$ cat src/rtl/lv_hv_pkg.sv
// Shared definitions for the HV pwm_intb encoder and its paired LV decoder.
// Holds the encoder FSM state type, the pulse-count code for intb
// assert/release, and the decoder's pulse-width / frame-close thresholds.
package lv_hv_pkg;

    typedef enum logic [1:0] {
        ST_IDLE  = 2'd0,
        ST_PULSE = 2'd1,
        ST_GAP   = 2'd2,
        ST_GUARD = 2'd3
    } pwm_intb_state_e;

    // Pulse count per frame: one pulse = intb asserted, three = released.
    localparam int unsigned PWM_INTB_ASSERT_PULSES  = 1;
    localparam int unsigned PWM_INTB_RELEASE_PULSES = 3;

    // LV decoder accepts pulses 4..12 cycles wide and closes a frame after
    // more than 12 quiet cycles.
    localparam int unsigned PWM_INTB_DEC_MIN_CYC = 4;
    localparam int unsigned PWM_INTB_DEC_MAX_CYC = 12;

    function automatic int unsigned max4(input int unsigned a, input int unsigned b,
                                         input int unsigned c, input int unsigned d);
        int unsigned m;
        m = a;
        if (b > m) m = b;
        if (c > m) m = c;
        if (d > m) m = d;
        return m;
    endfunction

endpackage

$ cat src/rtl/gnrl_sync.sv
// Two-flop synchroniser for a single asynchronous level.
// Ports: i_clk, i_rst_n (async active-low), i_d (async input),
//        o_q (synchronised level, RST_VAL while in reset).
module gnrl_sync #(
    parameter logic RST_VAL = 1'b0
) (
    input  logic i_clk,
    input  logic i_rst_n,
    input  logic i_d,
    output logic o_q
);

    logic meta_q;

    // Metastability filter: two back-to-back flops.
    always_ff @(posedge i_clk or negedge i_rst_n) begin
        if (!i_rst_n) begin
            meta_q <= RST_VAL;
            o_q    <= RST_VAL;
        end else begin
            meta_q <= i_d;
            o_q    <= meta_q;
        end
    end

endmodule

$ cat src/rtl/hv_pwm_intb_encode.sv
// HV-side encoder: multiplexes the HV interrupt level onto the pwm_intb_n
// isolation channel that otherwise carries the PWM gate wave. Each change of
// intb_n is sent as a burst of inverted pulses (1 = asserted, 3 = released)
// followed by a quiet guard window.
// Ports: i_clk, i_rst_n (async active-low), i_pwm_gwave (gate wave, sync),
//        i_intb_n (HV interrupt, async), o_hv_pwm_intb_n (encoded channel),
//        o_busy (frame in progress), o_frame_done (last guard cycle).
module hv_pwm_intb_encode
    import lv_hv_pkg::*;
#(
    parameter int unsigned PULSE_CYC  = 8,
    parameter int unsigned GAP_CYC    = 8,
    parameter int unsigned GUARD_CYC  = 16,
    parameter int unsigned STABLE_CYC = 16
) (
    input  logic i_clk,
    input  logic i_rst_n,
    input  logic i_pwm_gwave,
    input  logic i_intb_n,
    output logic o_hv_pwm_intb_n,
    output logic o_busy,
    output logic o_frame_done
);

    localparam int unsigned CNT_W = $clog2(max4(PULSE_CYC, GAP_CYC, GUARD_CYC, STABLE_CYC) + 1);

    // Parameter legality against the LV decoder thresholds (elaboration only).
    if (PULSE_CYC <= PWM_INTB_DEC_MIN_CYC || PULSE_CYC >= PWM_INTB_DEC_MAX_CYC) begin : g_bad_pulse
        $error("hv_pwm_intb_encode: PULSE_CYC out of range");
    end
    if (GAP_CYC <= PWM_INTB_DEC_MIN_CYC || GAP_CYC >= PWM_INTB_DEC_MAX_CYC) begin : g_bad_gap
        $error("hv_pwm_intb_encode: GAP_CYC out of range");
    end
    if (GUARD_CYC < PWM_INTB_DEC_MAX_CYC + 2) begin : g_bad_guard
        $error("hv_pwm_intb_encode: GUARD_CYC too small");
    end
    if (STABLE_CYC < PWM_INTB_DEC_MAX_CYC + 2) begin : g_bad_stable
        $error("hv_pwm_intb_encode: STABLE_CYC too small");
    end

    logic intb_s;

    gnrl_sync #(
        .RST_VAL (1'b1)
    ) u_intb_sync (
        .i_clk   (i_clk),
        .i_rst_n (i_rst_n),
        .i_d     (i_intb_n),
        .o_q     (intb_s)
    );

    // Gate-wave stability: cleared on any edge, saturates at STABLE_CYC.
    logic             gw_prev_q;
    logic [CNT_W-1:0] gw_cnt_q, gw_cnt_d;
    logic             gw_stable;

    always_comb begin
        gw_cnt_d = gw_cnt_q;
        if (i_pwm_gwave != gw_prev_q) begin
            gw_cnt_d = '0;
        end else if (gw_cnt_q != CNT_W'(STABLE_CYC)) begin
            gw_cnt_d = gw_cnt_q + CNT_W'(1);
        end
    end

    assign gw_stable = (gw_cnt_q == CNT_W'(STABLE_CYC));

    pwm_intb_state_e  state_q, state_d;
    logic [CNT_W-1:0] cnt_q, cnt_d;
    logic [1:0]       pcnt_q, pcnt_d;
    logic [1:0]       npulse_q, npulse_d;
    logic             gw_lat_q, gw_lat_d;
    logic             tgt_lvl_q, tgt_lvl_d;
    logic             sent_lvl_q, sent_lvl_d;
    logic             out_q, out_d;
    logic             busy_q, busy_d;
    logic             done_q, done_d;

    // Next-state and output logic.
    always_comb begin
        state_d    = state_q;
        cnt_d      = cnt_q + CNT_W'(1);
        pcnt_d     = pcnt_q;
        npulse_d   = npulse_q;
        gw_lat_d   = gw_lat_q;
        tgt_lvl_d  = tgt_lvl_q;
        sent_lvl_d = sent_lvl_q;

        case (state_q)
            ST_IDLE: begin
                cnt_d = cnt_q;
                if (intb_s != sent_lvl_q && gw_stable) begin
                    state_d   = ST_PULSE;
                    cnt_d     = CNT_W'(1);
                    pcnt_d    = 2'(1);
                    gw_lat_d  = i_pwm_gwave;
                    tgt_lvl_d = intb_s;
                    npulse_d  = intb_s ? 2'(PWM_INTB_RELEASE_PULSES) : 2'(PWM_INTB_ASSERT_PULSES);
                end
            end
            ST_PULSE: begin
                if (cnt_q == CNT_W'(PULSE_CYC)) begin
                    cnt_d = CNT_W'(1);
                    if (pcnt_q < npulse_q) begin
                        state_d = ST_GAP;
                    end else begin
                        state_d    = ST_GUARD;
                        sent_lvl_d = tgt_lvl_q;
                    end
                end
            end
            ST_GAP: begin
                if (cnt_q == CNT_W'(GAP_CYC)) begin
                    state_d = ST_PULSE;
                    cnt_d   = CNT_W'(1);
                    pcnt_d  = pcnt_q + 2'(1);
                end
            end
            ST_GUARD: begin
                if (cnt_q == CNT_W'(GUARD_CYC)) begin
                    state_d = ST_IDLE;
                    cnt_d   = CNT_W'(1);
                end
            end
            default: begin
                state_d = ST_IDLE;
                cnt_d   = '0;
            end
        endcase

        // Channel follows the gate wave only in IDLE; frames use the latched level.
        case (state_q)
            ST_PULSE:         out_d = ~gw_lat_q;
            ST_GAP, ST_GUARD: out_d = gw_lat_q;
            default:          out_d = i_pwm_gwave;
        endcase

        // Status registered from next state so it lines up with the FSM state.
        busy_d = (state_d != ST_IDLE);
        done_d = (state_d == ST_GUARD) && (cnt_d == CNT_W'(GUARD_CYC));
    end

    always_ff @(posedge i_clk or negedge i_rst_n) begin
        if (!i_rst_n) begin
            gw_prev_q  <= 1'b0;
            gw_cnt_q   <= '0;
            state_q    <= ST_IDLE;
            cnt_q      <= '0;
            pcnt_q     <= '0;
            npulse_q   <= '0;
            gw_lat_q   <= 1'b0;
            tgt_lvl_q  <= 1'b1;
            sent_lvl_q <= 1'b1;
            out_q      <= 1'b0;
            busy_q     <= 1'b0;
            done_q     <= 1'b0;
        end else begin
            gw_prev_q  <= i_pwm_gwave;
            gw_cnt_q   <= gw_cnt_d;
            state_q    <= state_d;
            cnt_q      <= cnt_d;
            pcnt_q     <= pcnt_d;
            npulse_q   <= npulse_d;
            gw_lat_q   <= gw_lat_d;
            tgt_lvl_q  <= tgt_lvl_d;
            sent_lvl_q <= sent_lvl_d;
            out_q      <= out_d;
            busy_q     <= busy_d;
            done_q     <= done_d;
        end
    end

    assign o_hv_pwm_intb_n = out_q;
    assign o_busy          = busy_q;
    assign o_frame_done    = done_q;

endmodule

$ cat config.mk
export PLATFORM = asap7
export DESIGN_NAME = hv_pwm_intb_encode
export DESIGN_NICKNAME = d
export VERILOG_FILES = /design/src/rtl/lv_hv_pkg.sv /design/src/rtl/gnrl_sync.sv /design/src/rtl/hv_pwm_intb_encode.sv
export SDC_FILE = /design/constraint.sdc
export NUM_CORES = 1
export LEC_CHECK = 0
export ABC_AREA = 1
export BUFFER_PORTS_ARGS = -buffer_cell BUFx2_ASAP7_75t_R
export CORE_UTILIZATION = 56
export CORNER = BC
export DETAILED_ROUTE_END_ITERATION = 16
export GPL_ROUTABILITY_DRIVEN = 0
export PLACE_DENSITY = 0.87
export SYNTH_ARGS = -nofsm -noshare
export SYNTH_HDL_FRONTEND = slang
export SYNTH_SLANG_ARGS = --single-unit
$ cat constraint.sdc
# times in ps, capacitances in fF
create_clock -name i_clk -period 490 [get_ports i_clk]
set_input_delay 49 -clock i_clk [delete_from_list [all_inputs] [get_ports i_clk]]
set_output_delay 49 -clock i_clk [all_outputs]
set_load 2 [all_outputs]
======== Yosys cells after proc, flatten, opt, wreduce, memory -nomap -nowiden ========
Index checks and enable logic that the tools add are counted.
storage, ports and cells
  register bits ........................... 25
  bits of input ports ..................... 4
  output and inout bits ................... 3
  word-level logic and storage cells ...... 61
operators by class
  add/sub/neg operators ................... 3
  magnitude comparators ................... 1
  equal/unequal tests ..................... 13
  mux-type cells .......................... 17
  bitwise gates (word level) .............. 2
  reductions and logical operators ........ 11
operators by type and width
  operator                                       count
  2-to-1 mux 5 bit                               5
  == test 5 bit, second input constant           3
  one-hot mux 5 bit (3 select lines)             1
  2-to-1 mux 2 bit                               7
  adder 5 x 1 -> 5 bit, second input constant    2
  one-hot mux 2 bit (4 select lines)             1
  == test 2 bit, second input constant           3
  AND reduction 3 bit                            2
  nonzero test 2 bit                             3
  == test 5 x 4 -> 1 bit, second input constant  1
  inequality test 5 bit, second input constant   1
  inequality test 2 bit, second input constant   2
  one-hot mux 2 bit (2 select lines)             1
  OR reduction 2 bit                             2
  adder 2 x 1 -> 2 bit, second input constant    1
  == test 2 x 1 -> 1 bit, second input constant  1
  logical AND 1 bit                              2
  zero test 2 bit                                1
  < comparator 2 bit                             1
  inequality test 1 bit                          2
  NOT 1 bit                                      2
  one-hot mux 1 bit (2 select lines)             1
  AND reduction 2 bit                            1
  2-to-1 mux 1 bit                               1

======== Depth between registers and ports, before layout ========
Gate-level depths: netlist of the first run.
  depth after elaboration ................. 6
  gate-level depth with buffers ........... 9
  depth with buffers taken out ............ 9

======== Modules after synthesis ========
From an unflattened synthesis of the first run, not the netlist that was laid out.
second synthesis, totals
  cell total of the unflattened synthesis .. 153
  area total of the unflattened synthesis .. 22.672 µm²
modules (own cells, without submodules)
  module              times used  cells an instance  area each (µm²)  seq. area each (µm²)
  hv_pwm_intb_encode  1           148                21.724           8.719
  gnrl_sync           1           5                  0.948            0.758

======== Least setup slack after synthesis of the first run ========
No wires, ideal clock.
  path type ............................... flip-flop to flip-flop
  start point ............................. reg cnt_q[2]
  end point ............................... reg pcnt_q[1]
  setup time .............................. 14.7 ps
  arrival ................................. 159.3 ps
  data required time ...................... 475.3 ps
  path slack .............................. 316.0 ps
  stages on the path, launching flop included .. 7
  path buffers ............................ 0
  period minus slack after synthesis ...... 174.0 ps
  cells stage by stage .................... DFFASRHQNx1 NAND3x2 NOR3x1 AOI21x1 NOR2x2 XOR2x2 NOR2x2
between the ends
  cells in the longest elaborated chain, start to end .. 3
ends and longest elaborated chain
  element                                 line                       source
  start, declared                         hv_pwm_intb_encode.sv:69   logic [CNT_W-1:0] cnt_q, cnt_d;
  start signal, assigned                  hv_pwm_intb_encode.sv:161  cnt_q <= cnt_d;
  == test 5 x 4 -> 1 bit                  hv_pwm_intb_encode.sv:113  if (cnt_q == CNT_W'(GAP_CYC)) begin
  inequality test 2 bit (no source line)  --
  AND reduction 3 bit (no source line)    --
  end signal, assigned                    hv_pwm_intb_encode.sv:162  pcnt_q <= pcnt_d;
  end, declared                           hv_pwm_intb_encode.sv:70   logic [1:0] pcnt_q, pcnt_d;
Every way passes these cells.
A chain may end at the register's enable or synchronous reset.

======== Final worst setup path of the first run ========
  start point ............................. reg cnt_q[0]
  end point ............................... reg pcnt_q[1]
The elaborated chain is that of the path after synthesis.

==> results.md, run 1 <==
- CP Launch Type: flop
- Clock share of power: a little over a third
- Power density over cell area: 3930 mW/mm^2
- Type of the worst min-delay path: in -> reg
- Wire length reported by the detailed router: approximately 290 um
- Number of instances in the synthesized netlist: 150
- Number of placement rows: 23
- Worst-path cell with the longest stage delay: DFFASRHQNx1
- Final total negative setup slack: 0 ps
- Tmin final: between 150 and 200 ps
- Run status: finished clean
- Max VDD drop: roughly 1.8 mV
- Relative slew slack: 73.3%
- Count of endpoints failing hold in the final timing report: 0
- Total area of multi-input combinational cells: around 11 um^2
- Area growth from synthesis to layout: 10.8%
- Number of flip-flops and latches in the synthesized netlist: 25
- Share of the synthesized netlist area taken by xor and xnor gates: under 10%
- Switching power: 35.0 uW
- Max-cap viol count: 0
- Highest achievable clock rate: just over 5000 MHz
- Endpoint arrival time on the critical path: 224 ps
- Leading post-synthesis cells by cell area: DFFASRHQNx1 (42%), NOR2x1 (6.7%), NOR2x2 (4.6%)
- Cts bufs inserted: 3
- Critical path required time: approximately 520 ps
- Initial core utilization: between 50% and 60%
- Full die area: a little under 70 um^2
- Combinational family with the most area after synthesis: simple AND/OR/NAND/NOR gates
- Die outline width: approximately 8.3 um
- Post-detailed-route count of antenna-violating nets: 0
- Final HPWL from detailed placement: between 200 and 250 um
- Count of input and output buffers: 6
- Number of sinks on the clock net: 25
- Async S/R FF share, synth: 100%
- Standard cell core area: just under 40 um^2
- Most common flop cell mapped by yosys: DFFASRHQNx1
- Most frequent cells in the layout: DFFASRHQNx1 (25), TIEHIx1 (25), INVx1 (21), NOR2x1 (17), NAND2x1 (11)
- Share of layout cells above drive strength 1: about a quarter
- Sequential share of the synthesized area: a little over two fifths
- Worst hold path cell count: 1
- Internal power: a little over 60 uW
- Drt via density: around 5.4
- Final hold slack: just under 7 ps
- Crit path capture type: flop
- Final #Nets: 184
- FF/Latch Area: 9.48 um^2
- Insertion delay to the later sink of the worst-skew pair: between 30 and 40 ps
- Tightest Pin Transition: between 80 and 90 ps
- DRC: 0
- Final antenna diode count: 0
- Via total after detailed routing: about 1,200
- Cell mode on critical path: NOR2x2
- CTS Hold Bufs: 0
- Simple-gate area share of the yosys netlist: roughly 30%
- Die height: around 8.3 um
- Vias in the first global route: between 1,000 and 1,500
- Mean post-synth cell area: between 0.1 and 0.15 um^2
- Deepest level of the CTS H-tree: 1
- Detailed Routing Iterations Pass 1: 3
- Drt wl/cell: 1.29 um
- Max-slew violations: 0
- Grt total ovfl: 0
- Final Power: roughly 97 uW
- Longest Clk Path Bufs: 2
- Clock Tree Root: BUFx2
- Fraction of power consumed by combinational cells: 12.6%
- Cell family contributing the most delay on the critical path: flip-flops
- Io pins: 7
- Area fraction in compound gates after synthesis: between 10% and 20%
- Summed instance area of the synthesized netlist: between 20 and 25 um^2
- Critical path class: reg -> reg
- Number of DRC markers in iteration 0: 10
- Final clock period utilization by the worst path: between 40% and 50%
- # fillers: just under 200
- Maximum number of pins on one net before global-route repair: 26
- R2r worst-path depth: 6
- Final setup skew: slightly below 4 ps
- Post-CTS Repair Setup Buffers: 0
- Synth cell types: 27
- Delay of the slowest cell on the worst path: 72 ps
- Clk slew on worst S/H paths: roughly 32 ps
- Crit-path max FO: 6
- Critical Path Stages: 6
- Share of total power in sequential cells: 52.3%
- CP Buf/Inv Count: 0
- Final setup viols: 0
- Synth Warn #: 1
- Setup repair after global routing missed its margin: false
- Yosys top cell by area: DFFASRHQNx1
- Ordered list of cells on the worst path: NAND3x2, NOR3x1, AOI21x1, NOR2x2, XOR2x2, NOR2x2
- Fraction of synthesized cell area taken by the top area cell type: between 40 and 50%
- Adder and majority cell fraction of the synthesized area: 0%
- Switch share: between 30% and 40%
- Clock tree from TritonCTS: done
- Leakage: 0.0119 uW
- Wire length of the first global-routing pass: 525 um
- Post-cts repair resize count: 0
- Global-route usage over all layers: under 10%
-- sequential cells by signal, summed over array words and instances, names as in the netlist --
signal / flops
state_q: 2
o_frame_done: 1
sent_lvl_q: 1
npulse_q: 2
tgt_lvl_q: 1
u_intb_sync.meta_q: 1
gw_lat_q: 1
gw_prev_q: 1
pcnt_q: 2
o_busy: 1
o_hv_pwm_intb_n: 1
gw_cnt_q: 5
u_intb_sync.o_q: 1
cnt_q: 5
-- final timing paths --
check	from	endpoint	slack, ps
setup / recovery	cnt_q[0]	pcnt_q[1]	291
hold / removal	i_intb_n	u_intb_sync.meta_q	7
setup reg to reg	cnt_q[0]	pcnt_q[1]	291
hold reg to reg	u_intb_sync.meta_q	u_intb_sync.o_q	32
max in group asynchronous	i_rst_n	sent_lvl_q	428
min in group asynchronous	i_rst_n	state_q[1]	18
-- power groups by stage --
stage	Clock [uW]	Sequential [uW]	Combinational, uW
floorplan	0	52.0	9.90
global placement	0	52.4	12.1
detailed placement	0	52.5	12.2
CTS	35.1	51.0	12.3
global route	37.0	51.2	12.9
finish	34.1	51.0	12.3
-- metrics by stage --
stage	utilization, %	worst slack [ps]	cell area (um^2)	instances
finish	63.6	291	24.8	225
global route	63.6	282	24.8	225
CTS	63.6	289	24.8	225
detailed placement	62.9	295	24.5	221
floorplan	-	316	23.4	174
global placement	62.9	299	24.5	221
-- cell families (layout without fill, tap and decap cells) --
logic type	count (synthesis)	count (layout)
simple gates	59	59
buf+inv	33	38
flops	25	25
compound gates	24	24
xor+xnor	8	8
other cells	1	25
-- Yosys cell counts, drive strengths merged (5+ instances only) --
cell and number:
BUF 5, OAI21 8, NOR2 24, XOR2 6
DFFASRHQN 25, NAND2 16, AO21 6, NAND3 5
AOI21 7, AND3 6, INV 28, AND2 5
-- per-layer routing --
layer	GRT usage, %	routed length (um)	up-vias
M6	0	0	0
M4	1.28	18	9
M5	2.18	8	0
M7	0	0	-
M2	12.6	101	665
M1	-	-	484
M3	13.0	161	47
-- layout make-up --
class / instances / area share [%]
Tap cell: 46 / 5.42
Inverter: 28 / 5.48
Tie cell: 25 / 4.42
Clock inverter: 1 / 0.353
Clock buffer: 3 / 0.883
Multi-Input combinational cell: 91 / 43.4
Sequential cell: 25 / 38.3
Timing Repair Buffer: 6 / 1.77
Note: power is estimated with default switching activity, not from simulation.
==> run 2: changes to the inputs <==
--- a/config.mk
+++ b/config.mk
@@ -7,11 +7,11 @@
 export LEC_CHECK = 0
 export ABC_AREA = 1
 export BUFFER_PORTS_ARGS = -buffer_cell BUFx2_ASAP7_75t_R
-export CORE_UTILIZATION = 56
+export CORE_UTILIZATION = 55
 export CORNER = BC
 export DETAILED_ROUTE_END_ITERATION = 16
 export GPL_ROUTABILITY_DRIVEN = 0
-export PLACE_DENSITY = 0.87
+export PLACE_DENSITY = 0.88
 export SYNTH_ARGS = -nofsm -noshare
 export SYNTH_HDL_FRONTEND = slang
 export SYNTH_SLANG_ARGS = --single-unit
==> constraint.sdc (replaced) <==
# times in ps, capacitances in fF
create_clock -name i_clk -period 168 [get_ports i_clk]
set_input_delay 16.8 -clock i_clk [delete_from_list [all_inputs] [get_ports i_clk]]
set_output_delay 16.8 -clock i_clk [all_outputs]
set_load 2 [all_outputs]
==> results.md, run 2 (synthesis gave the netlist of run 1 again) <==
- Run status: finished with violations (was finished clean)
- Violations in the final reports: negative setup slack
- Insertion delay to the later sink of the worst-skew pair: 37 ps (about the same)
- Wire length reported by the detailed router: 338 um (was 290 um)
- Type of the worst min-delay path: in -> async (was in -> reg)
- Maximum number of pins on one net before global-route repair: 19 (was 26)
- Number of placement rows: 23 (unchanged)
- WL M3: 197 um (was 161 um)
- Crit-path max FO: 5 (was 6)
- Post-route cell area: 27.7 um^2 (was 24.8 um^2)
- Standard cell core area: 39.2 um^2 (was 38.9 um^2)
- Max VDD drop: 5.38 mV (was 1.78 mV)
- Reg2Reg Setup Slack: -9 ps (was 291 ps)
- Post-route worst setup slack: -8.53 ps (was 291 ps)
- Crit path capture type: flop (unchanged)
- Clock tree from TritonCTS: done (unchanged)
- Final #Nets: 213 (was 184)
- Tightest Pin Transition: 63.0 ps (was 85.5 ps)
- Grt total ovfl: 0 (unchanged)
- Final hold slack: 5.12 ps (was 6.87 ps)
- DRC: 0 (unchanged)
- Max-slew violations: 0 (unchanged)
- Most frequent cells in the layout: DFFASRHQNx1 (25), TIEHIx1 (25), INVx1 (20), NOR2x1 (17), BUFx2 (17) (was DFFASRHQNx1 (25), TIEHIx1 (25), INVx1 (21), NOR2x1 (17), NAND2x1 (11))
- Max-cap viol count: 0 (unchanged)
- Relative slew slack: 80.3% (was 73.3%)
- Final setup skew: 3.21 ps (was 3.94 ps)
- Wire length of the first global-routing pass: 580 um (was 525 um)
- Post-layout utilization of the core: 70.6% (was 63.6%)
- Highest achievable clock rate: 5660 MHz (was 5030 MHz)
- M4 routed WL: 23 um (was 18 um)
- Cell family contributing the most delay on the critical path: simple AND/OR/NAND/NOR gates (was flip-flops)
- Longest Clk Path Bufs: 2 (unchanged)
- RR Startpoint: cnt_q[0] (unchanged)
- Final antenna diode count: 0 (unchanged)
- Clock share of power: 40.4% (was 35.0%)
- Post-DP Area: 26.3 um^2 (was 24.5 um^2)
- Endpoint arrival time on the critical path: 213 ps (was 224 ps)
- Total routed wire length on the M2 layer: 109 um (was 101 um)
- Final clock period utilization by the worst path: 105% (was 40.5%)
- CP Launch Type: flop (unchanged)
- Tmin final: 177 ps (was 199 ps)
- Count of endpoints failing hold in the final timing report: 0 (unchanged)
- Deepest level of the CTS H-tree: 1 (unchanged)
- Largest registers: cnt_q: 5 flops, gw_cnt_q: 5 flops (unchanged)
- Drt wl/cell: 1.33 um (was 1.29 um)
- Io pins: 7 (unchanged)
- Share of total power in sequential cells: 44.7% (was 52.3%)
- Final HPWL from detailed placement: 260 um (was 243 um)
- Die height: 8.37 um (was 8.32 um)
- Count of input and output buffers: 6 (unchanged)
- Clk slew on worst S/H paths: 30 ps (was 32 ps)
- Internal power: 226 uW (was 62.3 uW)
- CP Buf/Inv Count: 1 (was 0)
- Fraction of power consumed by combinational cells: 14.8% (was 12.6%)
- Switching power: 102 uW (was 35.0 uW)
- Die outline width: 8.37 um (was 8.32 um)
- Drt via density: 5.42 (was 5.36)
- Delay of the slowest cell on the worst path: 58 ps (was 72 ps)
- R2r worst-path depth: 9 (was 6)
- Top metal layer carrying routed signals: M5 (unchanged)
- Critical path required time: 205 ps (was 515 ps)
- Clock Tree Root: BUFx2 (unchanged)
- Initial core utilization: 57.0% (was 57.5%)
- Full die area: 70.1 um^2 (was 69.2 um^2)
- Via total after detailed routing: 1,377 (was 1,205)
- Detailed Routing Iterations Pass 1: 2 (was 3)
- Final setup viols: 3 (was 0)
- Vias in the first global route: 1,369 (was 1,201)
- Switch share: 31.2% (was 36.0%)
- Number of DRC markers in iteration 0: 44 (was 10)
- Capture instance of the worst register-to-register path: o_frame_done (was pcnt_q[1])
- Global-route usage over all layers: 6.59% (was 5.98%)
- Placement-stage worst setup slack: -4.92 ps (was 295 ps)
- Post-detailed-route count of antenna-violating nets: 0 (unchanged)
- Ordered list of cells on the worst path: BUFx6f, NAND2x1, NOR2x1, AOI21x1, OAI21x1, OAI21x1, NOR2x1, NAND2x1, NOR2x2 (was NAND3x2, NOR3x1, AOI21x1, NOR2x2, XOR2x2, NOR2x2)
- Cts bufs inserted: 3 (unchanged)
- Critical path class: reg -> reg (unchanged)
- Worst-path cell with the longest stage delay: DFFASRHQNx1 (unchanged)
- Area growth from synthesis to layout: 23.9% (was 10.8%)
- Setup repair after global routing missed its margin: true (was false)
- Share of layout cells above drive strength 1: 36.1% (was 25.1%)
- Power density over cell area: 11,900 mW/mm^2 (was 3930 mW/mm^2)
- Leakage: 0.0162 uW (was 0.0119 uW)
- Number of sinks on the clock net: 25 (unchanged)
-- run 2: timing repair --
action / CTS / global route
setup buffers: 2 / 2
hold buffers: 8 / 0
gates resized for setup: 0 / 1
hold endpoints to repair: 25 / 0
pin swaps: 8 / 3
endpoints found under the setup margin: 5 / 7
gates cloned: 0 / 0
-- run 2: worst min-delay path, delay by kind of cell --
family / cells / cell delay (ps)
buffers and inverters: 3 / 52
-- run 2: layout make-up --
type	instances	area, um^2
inverter	28	1.37
timing repair buffer	35	3.21
tap	46	1.34
sequential	25	9.48
clock buffer	4	0.452
tie	25	1.09
fill	177	11.5
multi-input combinational	91	10.7
-- run 2: worst max-delay path by stage --
stage	startpoint	to	depth (start not counted)
3_5_place_dp	cnt_q[0]	o_frame_done	9
6_report	cnt_q[0]	o_frame_done	9
2_1_floorplan	cnt_q[2]	pcnt_q[1]	6
5_1_grt	cnt_q[0]	o_frame_done	9
4_1_cts	cnt_q[1]	o_frame_done	9
3_3_place_gp	cnt_q[0]	o_frame_done	9
-- run 2: power by group through the flow --
stage,sequential (uW),clock [uW],combinational [uW]
finish,147,133,48.7
global route,147,140,51.0
CTS,147,135,48.1
detailed placement,152,0,43.6
global placement,151,0,42.8
floorplan,152,0,28.9
-- run 2: layer usage --
| layer | up-vias | GRT usage, % |
|---|---|---|
| M7 | - | 0 |
| M3 | 60 | 16.0 |
| M2 | 769 | 12.6 |
| M1 | 540 | - |
| M5 | 0 | 2.16 |
| M4 | 8 | 0.907 |
| M6 | 0 | 0 |
-- run 2: per-stage QoR --
stage          TNS (ps)  instances  total power (uW)
2_1_floorplan     -6.01        174               180
3_3_place_gp     -0.268        238               194
3_5_place_dp      -4.92        238               195
4_1_cts           -17.7        252               331
5_1_grt           -48.7        254               339
6_report          -16.3        254               329
